### config.mk
export PLATFORM = asap7
export DESIGN_NAME = vga_timing_gen
export DESIGN_NICKNAME = d
export VERILOG_FILES = /design/src/rtl/vga_timing_gen.sv
export SDC_FILE = /design/constraint.sdc
export NUM_CORES = 1
export LEC_CHECK = 0
export BUFFER_PORTS_ARGS = -buffer_cell BUFx3_ASAP7_75t_R
export CAP_MARGIN = 5
export CORE_ASPECT_RATIO = 1.2
export CORE_MARGIN = 0.5
export CORE_UTILIZATION = 60
export CORNER = WC
export CTS_CLUSTER_DIAMETER = 15
export CTS_CLUSTER_SIZE = 8
export DETAILED_ROUTE_END_ITERATION = 10
export GPL_TIMING_DRIVEN = 0
export PLACE_DENSITY = 0.83
export SETUP_SLACK_MARGIN = 15.0
export SKIP_LAST_GASP = 1
export SLEW_MARGIN = 20
export SYNTH_ARGS = -nofsm -noshare
export SYNTH_HDL_FRONTEND = slang
export SYNTH_SLANG_ARGS = --single-unit
### constraint.sdc
# times in ps, capacitances in fF
create_clock -name clk_vga -period 850 [get_ports clk_vga]
set_input_delay 170 -clock clk_vga [delete_from_list [all_inputs] [get_ports clk_vga]]
set_output_delay 170 -clock clk_vga [all_outputs]
set_load 2 [all_outputs]
### src/rtl/vga_timing_gen.sv
// VGA/SVGA timing generator: free-running H/V counters
// with registered sync, data-enable, coordinates and strobes.
module vga_timing_gen #(
  parameter int unsigned H_ACTIVE = 1024,
  parameter int unsigned H_FP     = 24,
  parameter int unsigned H_SYNC   = 136,
  parameter int unsigned H_BP     = 160,
  parameter int unsigned V_ACTIVE = 768,
  parameter int unsigned V_FP     = 3,
  parameter int unsigned V_SYNC   = 6,
  parameter int unsigned V_BP     = 29,
  parameter bit          H_POL    = 1'b0,
  parameter bit          V_POL    = 1'b0,
  parameter int unsigned CW       = 11
) (
  input  logic          clk_vga,
  input  logic          rst,
  input  logic          ce,
  output logic          hs,
  output logic          vs,
  output logic          de,
  output logic [CW-1:0] hc_visible,
  output logic [CW-1:0] vc_visible,
  output logic          line_start,
  output logic          frame_start
);

  localparam int unsigned H_TOTAL = H_SYNC + H_BP + H_ACTIVE + H_FP;
  localparam int unsigned V_TOTAL = V_SYNC + V_BP + V_ACTIVE + V_FP;

  localparam logic [CW-1:0] H_LAST = CW'(H_TOTAL - 1);
  localparam logic [CW-1:0] V_LAST = CW'(V_TOTAL - 1);
  localparam logic [CW-1:0] H_SY   = CW'(H_SYNC);
  localparam logic [CW-1:0] V_SY   = CW'(V_SYNC);
  localparam logic [CW-1:0] H_A0   = CW'(H_SYNC + H_BP);
  localparam logic [CW-1:0] V_A0   = CW'(V_SYNC + V_BP);
  // Last active position; avoids needing CW to hold H_TOTAL when FP=0.
  localparam logic [CW-1:0] H_A1   = CW'(H_SYNC + H_BP + H_ACTIVE - 1);
  localparam logic [CW-1:0] V_A1   = CW'(V_SYNC + V_BP + V_ACTIVE - 1);

  logic [CW-1:0] r_hc;
  logic [CW-1:0] r_vc;
  logic          r_hs;
  logic          r_vs;
  logic          r_de;
  logic [CW-1:0] r_hx;
  logic [CW-1:0] r_vy;
  logic          r_ls;
  logic          r_fs;

  logic          w_hs;
  logic          w_vs;
  logic          w_h_act;
  logic          w_v_act;
  logic          w_de;
  logic [CW-1:0] w_hx;
  logic [CW-1:0] w_vy;
  logic          w_h_wrap;
  logic          w_v_wrap;

  // Decode of the current (pre-increment) counter position.
  always_comb begin
    w_hs     = (r_hc < H_SY) ? H_POL : ~H_POL;
    w_vs     = (r_vc < V_SY) ? V_POL : ~V_POL;
    w_h_act  = (r_hc >= H_A0) && (r_hc <= H_A1);
    w_v_act  = (r_vc >= V_A0) && (r_vc <= V_A1);
    w_de     = w_h_act && w_v_act;
    w_hx     = w_de ? (r_hc - H_A0) : '0;
    w_vy     = w_de ? (r_vc - V_A0) : '0;
    w_h_wrap = (r_hc == H_LAST);
    w_v_wrap = (r_vc == V_LAST);
  end

  // Counters advance and outputs load the decode on each enabled edge.
  always_ff @(posedge clk_vga) begin
    if (rst) begin
      r_hc <= '0;
      r_vc <= '0;
      r_hs <= ~H_POL;
      r_vs <= ~V_POL;
      r_de <= 1'b0;
      r_hx <= '0;
      r_vy <= '0;
      r_ls <= 1'b0;
      r_fs <= 1'b0;
    end else if (ce) begin
      r_hs <= w_hs;
      r_vs <= w_vs;
      r_de <= w_de;
      r_hx <= w_hx;
      r_vy <= w_vy;
      r_ls <= (r_hc == '0);
      r_fs <= (r_hc == '0) && (r_vc == '0);
      if (w_h_wrap) begin
        r_hc <= '0;
        r_vc <= w_v_wrap ? '0 : r_vc + 1'b1;
      end else begin
        r_hc <= r_hc + 1'b1;
      end
    end else begin
      r_ls <= 1'b0;
      r_fs <= 1'b0;
    end
  end

  assign hs          = r_hs;
  assign vs          = r_vs;
  assign de          = r_de;
  assign hc_visible  = r_hx;
  assign vc_visible  = r_vy;
  assign line_start  = r_ls;
  assign frame_start = r_fs;

endmodule

==> impl_metrics.csv, run 1 <==
group,metric,value,unit
synthesis,sequential_fraction_of_the_synthesis_area,37.3,%
timing,final.period_utilization,57.3,%
synthesis,flip_flop_and_latch_count_after_synthesis,47,
timing,setup_violations,0,
grt,grt_start_max_net_pins,14,
hold_path,hold_depth,1,
synthesis,netlist_instances,284,
placement,buffer_ports.inserted,25,
clock_network,cts_num_sinks,47,
pwr,switching_power,18.7,uW
clock_network,clock_tree_from_tritoncts,"built",
detailed_routing,drt.antenna.violating_nets,0,
pwr,p_total,83.9,uW
final_layout,final.fill_count,341,
synthesis,synthTopCellsByArea,"DFFHQNx1, OAI22x1, XNOR2x2",
synthesis,synthesis.area,36.8,um^2
pwr,p_comb_share,7.4,%
job,timing.max_cap.violations,0,
final_layout,nNetsFinal,320,
setup_path,critPathRequiredTime,913,ps
setup_path,worst-r2r-setup-slack,363,ps
timing,unrepaired_setup_endpoints_after_global_routing,"no",
timing,fin_worst_skew,8.28,ps
floorplanning,die_height,9.57,um
hold_path,min-delay-start,"hc_visible[5]",
synthesis,async_reset_ff_share,0,%
clock_network,cts_htree_levels,2,
hold_path,worst_hold_path_endpoint,"hc_visible[5]",
clock_network,clk_path_buf_depth,2,
pwr,p_clk_share,30.5,%
clock_network,postCtsSetupBuffers,0,
detailed_routing,route.vias.total,2455,
synthesis,count_of_synthesis_stage_warnings_from_yosys,1,
pwr,p_per_cell_area,2020,mW/mm^2
timing,finalWorstPathRequiredPeriod,487,ps
clock_network,clkLatencyLatePin,82,ps
setup_path,worst_ep_arrival_time,550,ps
timing,max_freq,2050,MHz
floorplanning,placement_rows,31,
timing,timing.max_slew.rel_slack,68.4,%
timing,tightest_slew,101,ps
pwr,vdd.ir_drop.worst,0.000664,V
pwr,power.static_leakage,0.617,uW
floorplanning,core_region_area,59.2,um^2
clock_network,cts_root_buffer,"BUFx2",
placement,detailed_place_hpwl,448,um
synthesis,synth_cell_types,35,
setup_path,critPathKind,"reg -> reg",
detailed_routing,drt-total-wl,585,um
final_layout,n_antenna_cell,0,
detailed_routing,first_pass_iters,4,
setup_path,regToRegEndpoint,"r_vc[5]",
floorplanning,start_util,62.1,%
outcome,status,"finished clean",
pwr,cell_internal_pwr,64.6,uW
setup_path,reg2regPathDepth,6,
detailed_routing,routed_via_density,6.48,
grt,globalRouteOverflowTotal,0,
grt,number_of_global_route_vias_before_repair,2265,
setup_path,critPathLaunchType,"register",
pwr,power.share.switching,22.3,%
floorplanning,pin_count,30,
hold_path,hold_path.class,"reg -> reg",
detailed_routing,drc,0,
final_layout,drive_gt1_share,33.8,%
clock_network,clk_pin_slew_worst_paths,61,ps
synthesis,synth.top_cell.area_share,37.3,%
final_layout,area_growth,12.9,%
timing,final_hold_viol_count,0,
grt,first_pass_grt_wire_length,968,um
placement,gp_routability_congestion,0.498,
timing,final.setup.tns,0,ps
synthesis,syn_area_per_cell,0.129,um^2
floorplanning,die_w,8.14,um
detailed_routing,drt_iter0_markers,91,
grt,grt.total_usage,9.74,%
floorplanning,die_area,78.0,um^2
clock_network,cts_inserted_buffers,5,
pwr,power.sequential.fraction,62.1,%
clock_network,cts_hold_buf,0,
setup_path,reg2reg_from,"r_hc[3]",
detailed_routing,post_drt_wl_per_cell,1.54,um
clock_network,resized_gates_after_cts,0,
setup_path,worst_setup_path_end_kind,"register",
synthesis,synth_flop_cell,"DFFHQNx1",
setup_path,crit_path_max_fanout,7,
synthesis,yosysTopAreaCell,"DFFHQNx1",
timing,timing_max_transition_violations_final,0,
-- per-stage QoR --
stage / util [%] / area [um^2] / setup slack, ps / hold WS (ps) / cells
after global routing: 70.1 / 41.5 / 353 / 77.4 / 379
final: 70.1 / 41.5 / 363 / 75.2 / 379
after CTS: 70.1 / 41.5 / 363 / 75.5 / 379
after floorplan: - / 36.8 / 333 / 74.3 / 285
after detailed placement: 68.9 / 40.8 / 309 / 76.6 / 372
after global placement: 68.9 / 40.8 / 309 / 76.2 / 372
-- Yosys cell counts, types with 7 or more instances --
cell / n
DFFHQNx1: 47
XNOR2x2: 12
AO21x1: 13
AND2x2: 9
AND3x1: 17
OA211x2: 7
NAND2x1: 9
NOR2x1: 12
OAI21x1: 8
OAI22x1: 20
OR2x2: 7
OR3x1: 15
BUFx2: 14
INVx1: 40
-- worst max-delay path by stage --
stage,startpoint,end,cells after the start,slack (ps)
global placement,ce,r_vc[7],7,309
finish,r_hc[3],r_vc[5],6,363
floorplan,ce,r_vc[5],6,333
global route,r_hc[4],r_vc[7],6,353
CTS,r_hc[4],r_vc[5],5,363
detailed placement,ce,r_vc[5],6,309
-- power by group through the flow --
stage	combinational (uW)	sequential [uW]	clock, uW
3_5_place_dp	6.18	54.4	0
4_1_cts	6.19	52.2	26.0
5_1_grt	6.43	52.2	27.5
3_3_place_gp	6.15	54.4	0
6_report	6.21	52.1	25.6
2_1_floorplan	5.14	54.3	0
-- cell type report --
cell class | count | area, um^2 | area share [%]
Multi-Input combinational cell | 166 | 18.3 | 44.1
Tap cell | 62 | 1.81 | 4.36
Inverter | 41 | 1.82 | 4.39
Timing Repair Buffer | 25 | 2.19 | 5.27
Tie cell | 2 | 0.0875 | 0.211
Sequential cell | 47 | 13.7 | 33.0
Buffer | 29 | 2.89 | 6.96
Clock buffer | 7 | 0.685 | 1.65
-- per-layer routing --
layer	global-route usage, %	wire (um)	vias up
M1	-	-	1019
M2	22.6	229	1309
M3	20.1	297	111
M4	2.34	47	16
M5	2.20	10	0
M6	0	0	0
M7	0	0	-
-- registers in the layout, summed over array words and instances (netlist names) --
name	flops
de	1
frame_start	1
hc_visible	10
hs	1
line_start	1
r_hc	11
r_vc	11
vc_visible	10
vs	1
-- placed cells by master, fill, tap and decap left out, drive strengths merged --
cell	netlist	layout
OR4	4	4
OR2	7	7
NAND2	9	9
AO21	13	13
DFFHQN	47	47
OAI21	8	8
AND3	18	18
AND5	6	6
AND2	9	9
NOR2	12	12
AO221	2	2
OR3	15	15
AOI22	1	1
TIELO	1	2
BUF	29	61
OAI22	20	20
INV	41	41
XOR2	4	4
AOI21	3	3
OA211	7	7
OA21	2	2
OR5	6	6
NAND3	1	1
AND4	6	6
XNOR2	13	13
-- worst max-delay path, stage by stage (launching register included) --
cell and delay [ps]:
DFFHQNx1 92, BUFx6f 37, OR2x2 41, OR5x2 106
OR5x1 100, XOR2x2 63, AND2x2 28
-- cells by family after synthesis --
group / Yosys count / share of synthesized area [%]
buf+inv: 70 / 12.8
compound gates: 56 / 18.5
other cells: 1 / 0.119
simple gates: 93 / 23.8
flops: 47 / 37.3
xor+xnor: 17 / 7.46
(Power assumes the default switching activity.)
==> run 2: changes to the inputs <==
CORE_UTILIZATION = 59   (was 60)
PLACE_DENSITY = 0.82   (was 0.83)
clock period = 500 ps   (was 850 ps; I/O delays follow)
==> run 2 against run 1 <==
- wire length increased by 3.2%
- setup slack got worse by 340 ps
- non-clock buffer count increased by 1
- die area increased by 1.5%
- global-route usage increased by 0.15 points
- first-iteration DRC count decreased by 48%
==> impl_metrics.csv, run 2 (synthesis gave the netlist of run 1 again) <==
group,metric,value,unit
timing,finalWorstPathRequiredPeriod,475,ps
setup_path,cp-startpoint,"r_hc[2]",
pwr,vdd.ir_drop.worst,0.00126,V
setup_path,critPathKind,"reg -> reg",
detailed_routing,routed_via_density,6.57,
detailed_routing,post_drt_wl_per_cell,1.59,um
timing,fin_worst_hold_slack,37.9,ps
grt,grt.busiest_layer,"M2",
grt,grt_start_max_net_pins,15,
grt,number_of_global_route_vias_before_repair,2243,
grt,grt_use_m2,22.3,%
floorplanning,core_region_area,59.7,um^2
hold_path,hold_path.class,"in -> reg",
clock_network,cts_inserted_buffers,5,
setup_path,critPathRequiredTime,564,ps
timing,timing.max_slew.rel_slack,69.0,%
pwr,p_per_cell_area,3340,mW/mm^2
final_layout,commonest_cells_after_routing_fill_and_taps_aside,"DFFHQNx1, INVx1, BUFx3",
floorplanning,placement_rows,31,
detailed_routing,drt-total-wl,604,um
setup_path,path_cells,"OR2x2 > OR5x2 > BUFx3 > OR5x2 > XNOR2x1 > NOR2x1",
placement,gp_routability_congestion,0.499,
timing,final_hold_viol_count,0,
pwr,power.static_leakage,0.616,uW
setup_path,critPathLaunchType,"register",
setup_path,critPathSlowestCell,"DFFHQNx1",
final_layout,final_common_cell,"DFFHQNx1",
placement,buffer_ports.inserted,25,
setup_path,crit_path_max_fanout,6,
outcome,status,"finished clean",
grt,gr-usage-m3,20.2,%
final_layout,drive_gt1_share,34.2,%
floorplanning,pin_count,30,
detailed_routing,drt.antenna.violating_nets,0,
final_layout,multi_input_comb_area,18.3,um^2
timing,fin_worst_skew,8.69,ps
detailed_routing,first_pass_iters,4,
final_layout,nNetsFinal,321,
placement,detailed_place_hpwl,447,um
final_layout,sequential_cell_area,13.7,um^2
clock_network,clk_pin_slew_worst_paths,66,ps
clock_network,clk_path_buf_depth,2,
final_layout,n_antenna_cell,0,
clock_network,clock_tree_from_tritoncts,"built",
clock_network,clkLatencyLatePin,86,ps
detailed_routing,route.vias.total,2503,
grt,grt.total_usage,9.89,%
final_layout,final.fill_count,334,
grt,globalRouteOverflowTotal,0,
clock_network,cts_htree_levels,2,
grt,first_pass_grt_wire_length,982,um
setup_path,reg2reg_from,"r_hc[2]",
setup_path,timing.critical_path.mode_cell,"OR5x2",
timing,setup_violations,0,
setup_path,worst_ep_arrival_time,539,ps
floorplanning,die_height,9.65,um
floorplanning,die_area,79.1,um^2
hold_path,min-delay-start,"rst",
timing,timing_max_transition_violations_final,0,
timing,unrepaired_setup_endpoints_after_global_routing,"no",
timing,final.setup.tns,0,ps
floorplanning,die_w,8.21,um
clock_network,cts_root_buffer,"BUFx2",
final_layout,area_growth,12.8,%
detailed_routing,drc,0,
job,timing.max_cap.violations,0,
detailed_routing,drt_iter0_markers,47,
floorplanning,start_util,61.6,%
clock_network,cts_hold_buf,0,
timing,final.period_utilization,94.9,%
timing,max_freq,2110,MHz
grt,global_route.usage.m4,2.89,%
clock_network,cts_num_sinks,47,
setup_path,worst_setup_path_end_kind,"register",
final_layout,biggest_registers_after_layout,"r_hc x11, r_vc x11",
timing,tightest_slew,99.3,ps
setup_path,cp_max_stage_delay,118,ps
## run 2: changes by cell type in the layout (fill, tap and decap cells not counted)
cell    previous run  this run
BUFx10             1         0
INVx3              1         3
BUFx4f             4         3
BUFx3             29        30
BUFx2             19        20
## run 2: final timing paths
kind | to | slack, ps | cells past startpoint
worst min-delay path | de | 38 | 2
worst min register to register | hc_visible[3] | 75 | 1
worst max-delay path | r_hc[10] | 25 | 6
worst max register to register | r_hc[10] | 25 | 6
## run 2: power by group
part           internal (uW)  leakage (uW)  switching [uW]
logic                   4.31         0.489            5.43
clock network           11.1       0.00778            28.7
registers               88.1         0.120           0.384
total                    103         0.616            34.5
## run 2: through the flow
step	total power, uW	utilization, %	cells	setup slack (ps)	cell area [um^2]
after detailed placement	103	68.4	372	23.8	40.8
after global placement	102	68.4	372	23.4	40.8
after CTS	139	69.5	381	22.6	41.5
final	139	69.5	381	25.3	41.5
after floorplan	101	-	285	43.5	36.8
after global routing	141	69.5	381	15.1	41.5
## run 2: cell type report
type | instances | share of cell area, %
sequential | 47 | 33.1
tap | 62 | 4.36
tie | 2 | 0.211
clock inverter | 2 | 0.352
clock buffer | 6 | 1.05
timing repair buffer | 26 | 5.49
multi-input combinational | 166 | 44.1
buffer | 29 | 6.96
inverter | 41 | 4.40
## run 2: repair_timing
item / CTS / global route
resized for setup: 0 / 0
setup buffers: 1 / 0
pin swaps: 2 / 1
hold endpoints to repair: 0 / 0
endpoints found under the setup margin: 2 / 2
gates cloned: 0 / 0
## run 2: critical path, delay by kind of cell (launching register included)
family	cells	cell delay, ps
xor+xnor	1	38
buf+inv	1	41
flops	1	118
simple gates	4	256
## run 2: routing by layer
layer  routed length [um]  vias to the layer above
M1                      -                     1023
M2                    226                     1330
M3                    311                      132
M4                     52                       18
M5                     13                        0
M6                      0                        0
M7                      0                        -
==> run 3: changes to the inputs <==
MAX_ROUTING_LAYER = M5   (was unset)
==> run 3 against run 2 <==
- core utilization unchanged
- non-clock buffer count unchanged
- cell area unchanged
- sequential power about the same
- maximum frequency down 0.21%
- setup slack worse by 1.0 ps
- wire length down 0.99%
- hold slack better by 2.0 ps
- combinational power about the same
- largest power group unchanged
==> impl_metrics.csv, run 3 (synthesis gave the netlist of run 1 again) <==
group,metric,value,unit
detailed_routing,detail_route.wirelength.m2,235,um
outcome,status,"finished clean",
timing,tightest_slew,99.4,ps
setup_path,timing.critical_path.buf_inv,1,
floorplanning,die_area,79.1,um^2
clock_network,cts_num_sinks,47,
setup_path,worst_ep_arrival_time,539,ps
clock_network,cts_htree_levels,2,
detailed_routing,routed_via_density,6.46,
detailed_routing,wl_m3,305,um
setup_path,critPathTopFamily,"simple AND/OR/NAND/NOR gates",
timing,timing_max_transition_violations_final,0,
clock_network,clk_path_buf_depth,2,
placement,gp_routability_congestion,0.528,
pwr,power.static_leakage,0.616,uW
grt,grt_start_max_net_pins,15,
setup_path,critPathSlowestCell,"DFFHQNx1",
timing,final_hold_viol_count,0,
detailed_routing,drc,0,
floorplanning,core_region_area,59.7,um^2
detailed_routing,wl_m4,44,um
setup_path,critPathKind,"reg -> reg",
detailed_routing,drt.antenna.violating_nets,0,
final_layout,area_growth,12.8,%
hold_path,hold_path.class,"in -> reg",
grt,first_pass_grt_wire_length,981,um
setup_path,cp-startpoint,"r_hc[2]",
floorplanning,die_w,8.21,um
grt,grt.total_usage,12.8,%
placement,detailed_place_hpwl,447,um
setup_path,path_cells,"OR2x2 > OR5x2 > BUFx3 > OR5x2 > XNOR2x1 > NOR2x1",
timing,fin_worst_skew,9.48,ps
placement,place.detailed.instances,372,
setup_path,crit_path_max_fanout,6,
final_layout,final_common_cell,"DFFHQNx1",
timing,final.period_utilization,95.1,%
final_layout,nNetsFinal,321,
final_layout,biggest_registers_after_layout,"r_hc x11, r_vc x11",
floorplanning,placement_rows,31,
pwr,p_per_cell_area,3340,mW/mm^2
timing,finalWorstPathRequiredPeriod,476,ps
pwr,vdd.ir_drop.worst,0.00126,V
timing,timing.max_slew.rel_slack,68.9,%
detailed_routing,drt_iter0_markers,47,
hold_path,hold_depth,2,
grt,number_of_global_route_vias_before_repair,2243,
setup_path,reg2regPathDepth,6,
clock_network,resized_gates_after_cts,0,
setup_path,regToRegEndpoint,"r_hc[10]",
setup_path,cp_max_stage_delay,118,ps
setup_path,cp_num_cells,6,
timing,unrepaired_setup_endpoints_after_global_routing,"no",
hold_path,min-delay-start,"rst",
clock_network,cts_inserted_buffers,5,
job,timing.max_cap.violations,0,
setup_path,worst-r2r-setup-slack,24,ps
final_layout,n_antenna_cell,0,
placement,buffer_ports.inserted,25,
setup_path,critPathRequiredTime,564,ps
clock_network,clock_tree_from_tritoncts,"built",
setup_path,worst_setup_path_end_kind,"register",
timing,setup_violations,0,
setup_path,critPathLaunchType,"register",
setup_path,reg2reg_from,"r_hc[2]",
floorplanning,pin_count,30,
clock_network,clk_pin_slew_worst_paths,65,ps
timing,max_freq,2100,MHz
clock_network,clkLatencyLatePin,86,ps
grt,globalRouteOverflowTotal,0,
detailed_routing,first_pass_iters,4,
setup_path,worst_setup_path_end,"r_hc[10]",
final_layout,commonest_cells_after_routing_fill_and_taps_aside,"DFFHQNx1, INVx1, BUFx3",
floorplanning,start_util,61.6,%
detailed_routing,route.vias.total,2461,
final_layout,drive_gt1_share,34.2,%
clock_network,cts_hold_buf,0,
final_layout,final_cell_count_no_fill,381,
detailed_routing,drt-total-wl,598,um
detailed_routing,post_drt_wl_per_cell,1.57,um
floorplanning,die_height,9.65,um
timing,final.setup.tns,0,ps
setup_path,timing.critical_path.mode_cell,"OR5x2",
clock_network,cts_root_buffer,"BUFx2",
==> run 3: area by class of cell <==
cell class / instances / area, um^2
plain buffers: 29 / 2.89
clock buffers: 6 / 0.437
clock inverters: 2 / 0.146
fillers: 334 / 18.2
inverters: 41 / 1.82
multi-input cells: 166 / 18.3
flip-flops and latches: 47 / 13.7
well taps: 62 / 1.81
tie cells: 2 / 0.0875
repair buffers: 26 / 2.27
==> run 3: layer usage <==
metal,track usage [%],share of wire (%),vias up
M3,20.2,51,118
M1,-,-,1022
M2,22.1,39,1303
M4,3.00,7.4,18
M5,2.74,2.3,0
M6,-,0,0
M7,-,0,-
==> run 3: worst min path at each step <==
stage | end | slack (ps)
floorplan | vc_visible[7] | 74
global placement | hc_visible[6] | 76
detailed placement | vc_visible[7] | 77
CTS | de | 37
global route | de | 36
finish | de | 40
==> run 3: metrics by stage <==
stage | power [uW] | utilization, % | worst slack, ps | hold WS (ps) | cell area, um^2
finish | 139 | 69.5 | 24.3 | 39.9 | 41.5
global route | 141 | 69.5 | 15.1 | 36.4 | 41.5
CTS | 139 | 69.5 | 22.5 | 37.4 | 41.5
detailed placement | 103 | 68.4 | 23.8 | 76.9 | 40.8
global placement | 102 | 68.4 | 23.4 | 76.2 | 40.8
floorplan | 101 | - | 43.5 | 74.3 | 36.8
==> run 3: what timing repair did <==
| action | in CTS | in global routing |
|---|---|---|
| hold endpoints to repair | 0 | 0 |
| pin swaps | 2 | 1 |
| endpoints found under the setup margin | 2 | 2 |
| setup buffers | 1 | 0 |
==> run 3: power breakdown <==
part	total (uW)	switching [uW]	internal (uW)
Sequential	88.6	0.387	88.1
Combinational	10.2	5.44	4.31
Clock	39.7	28.6	11.1
Total	139	34.5	103
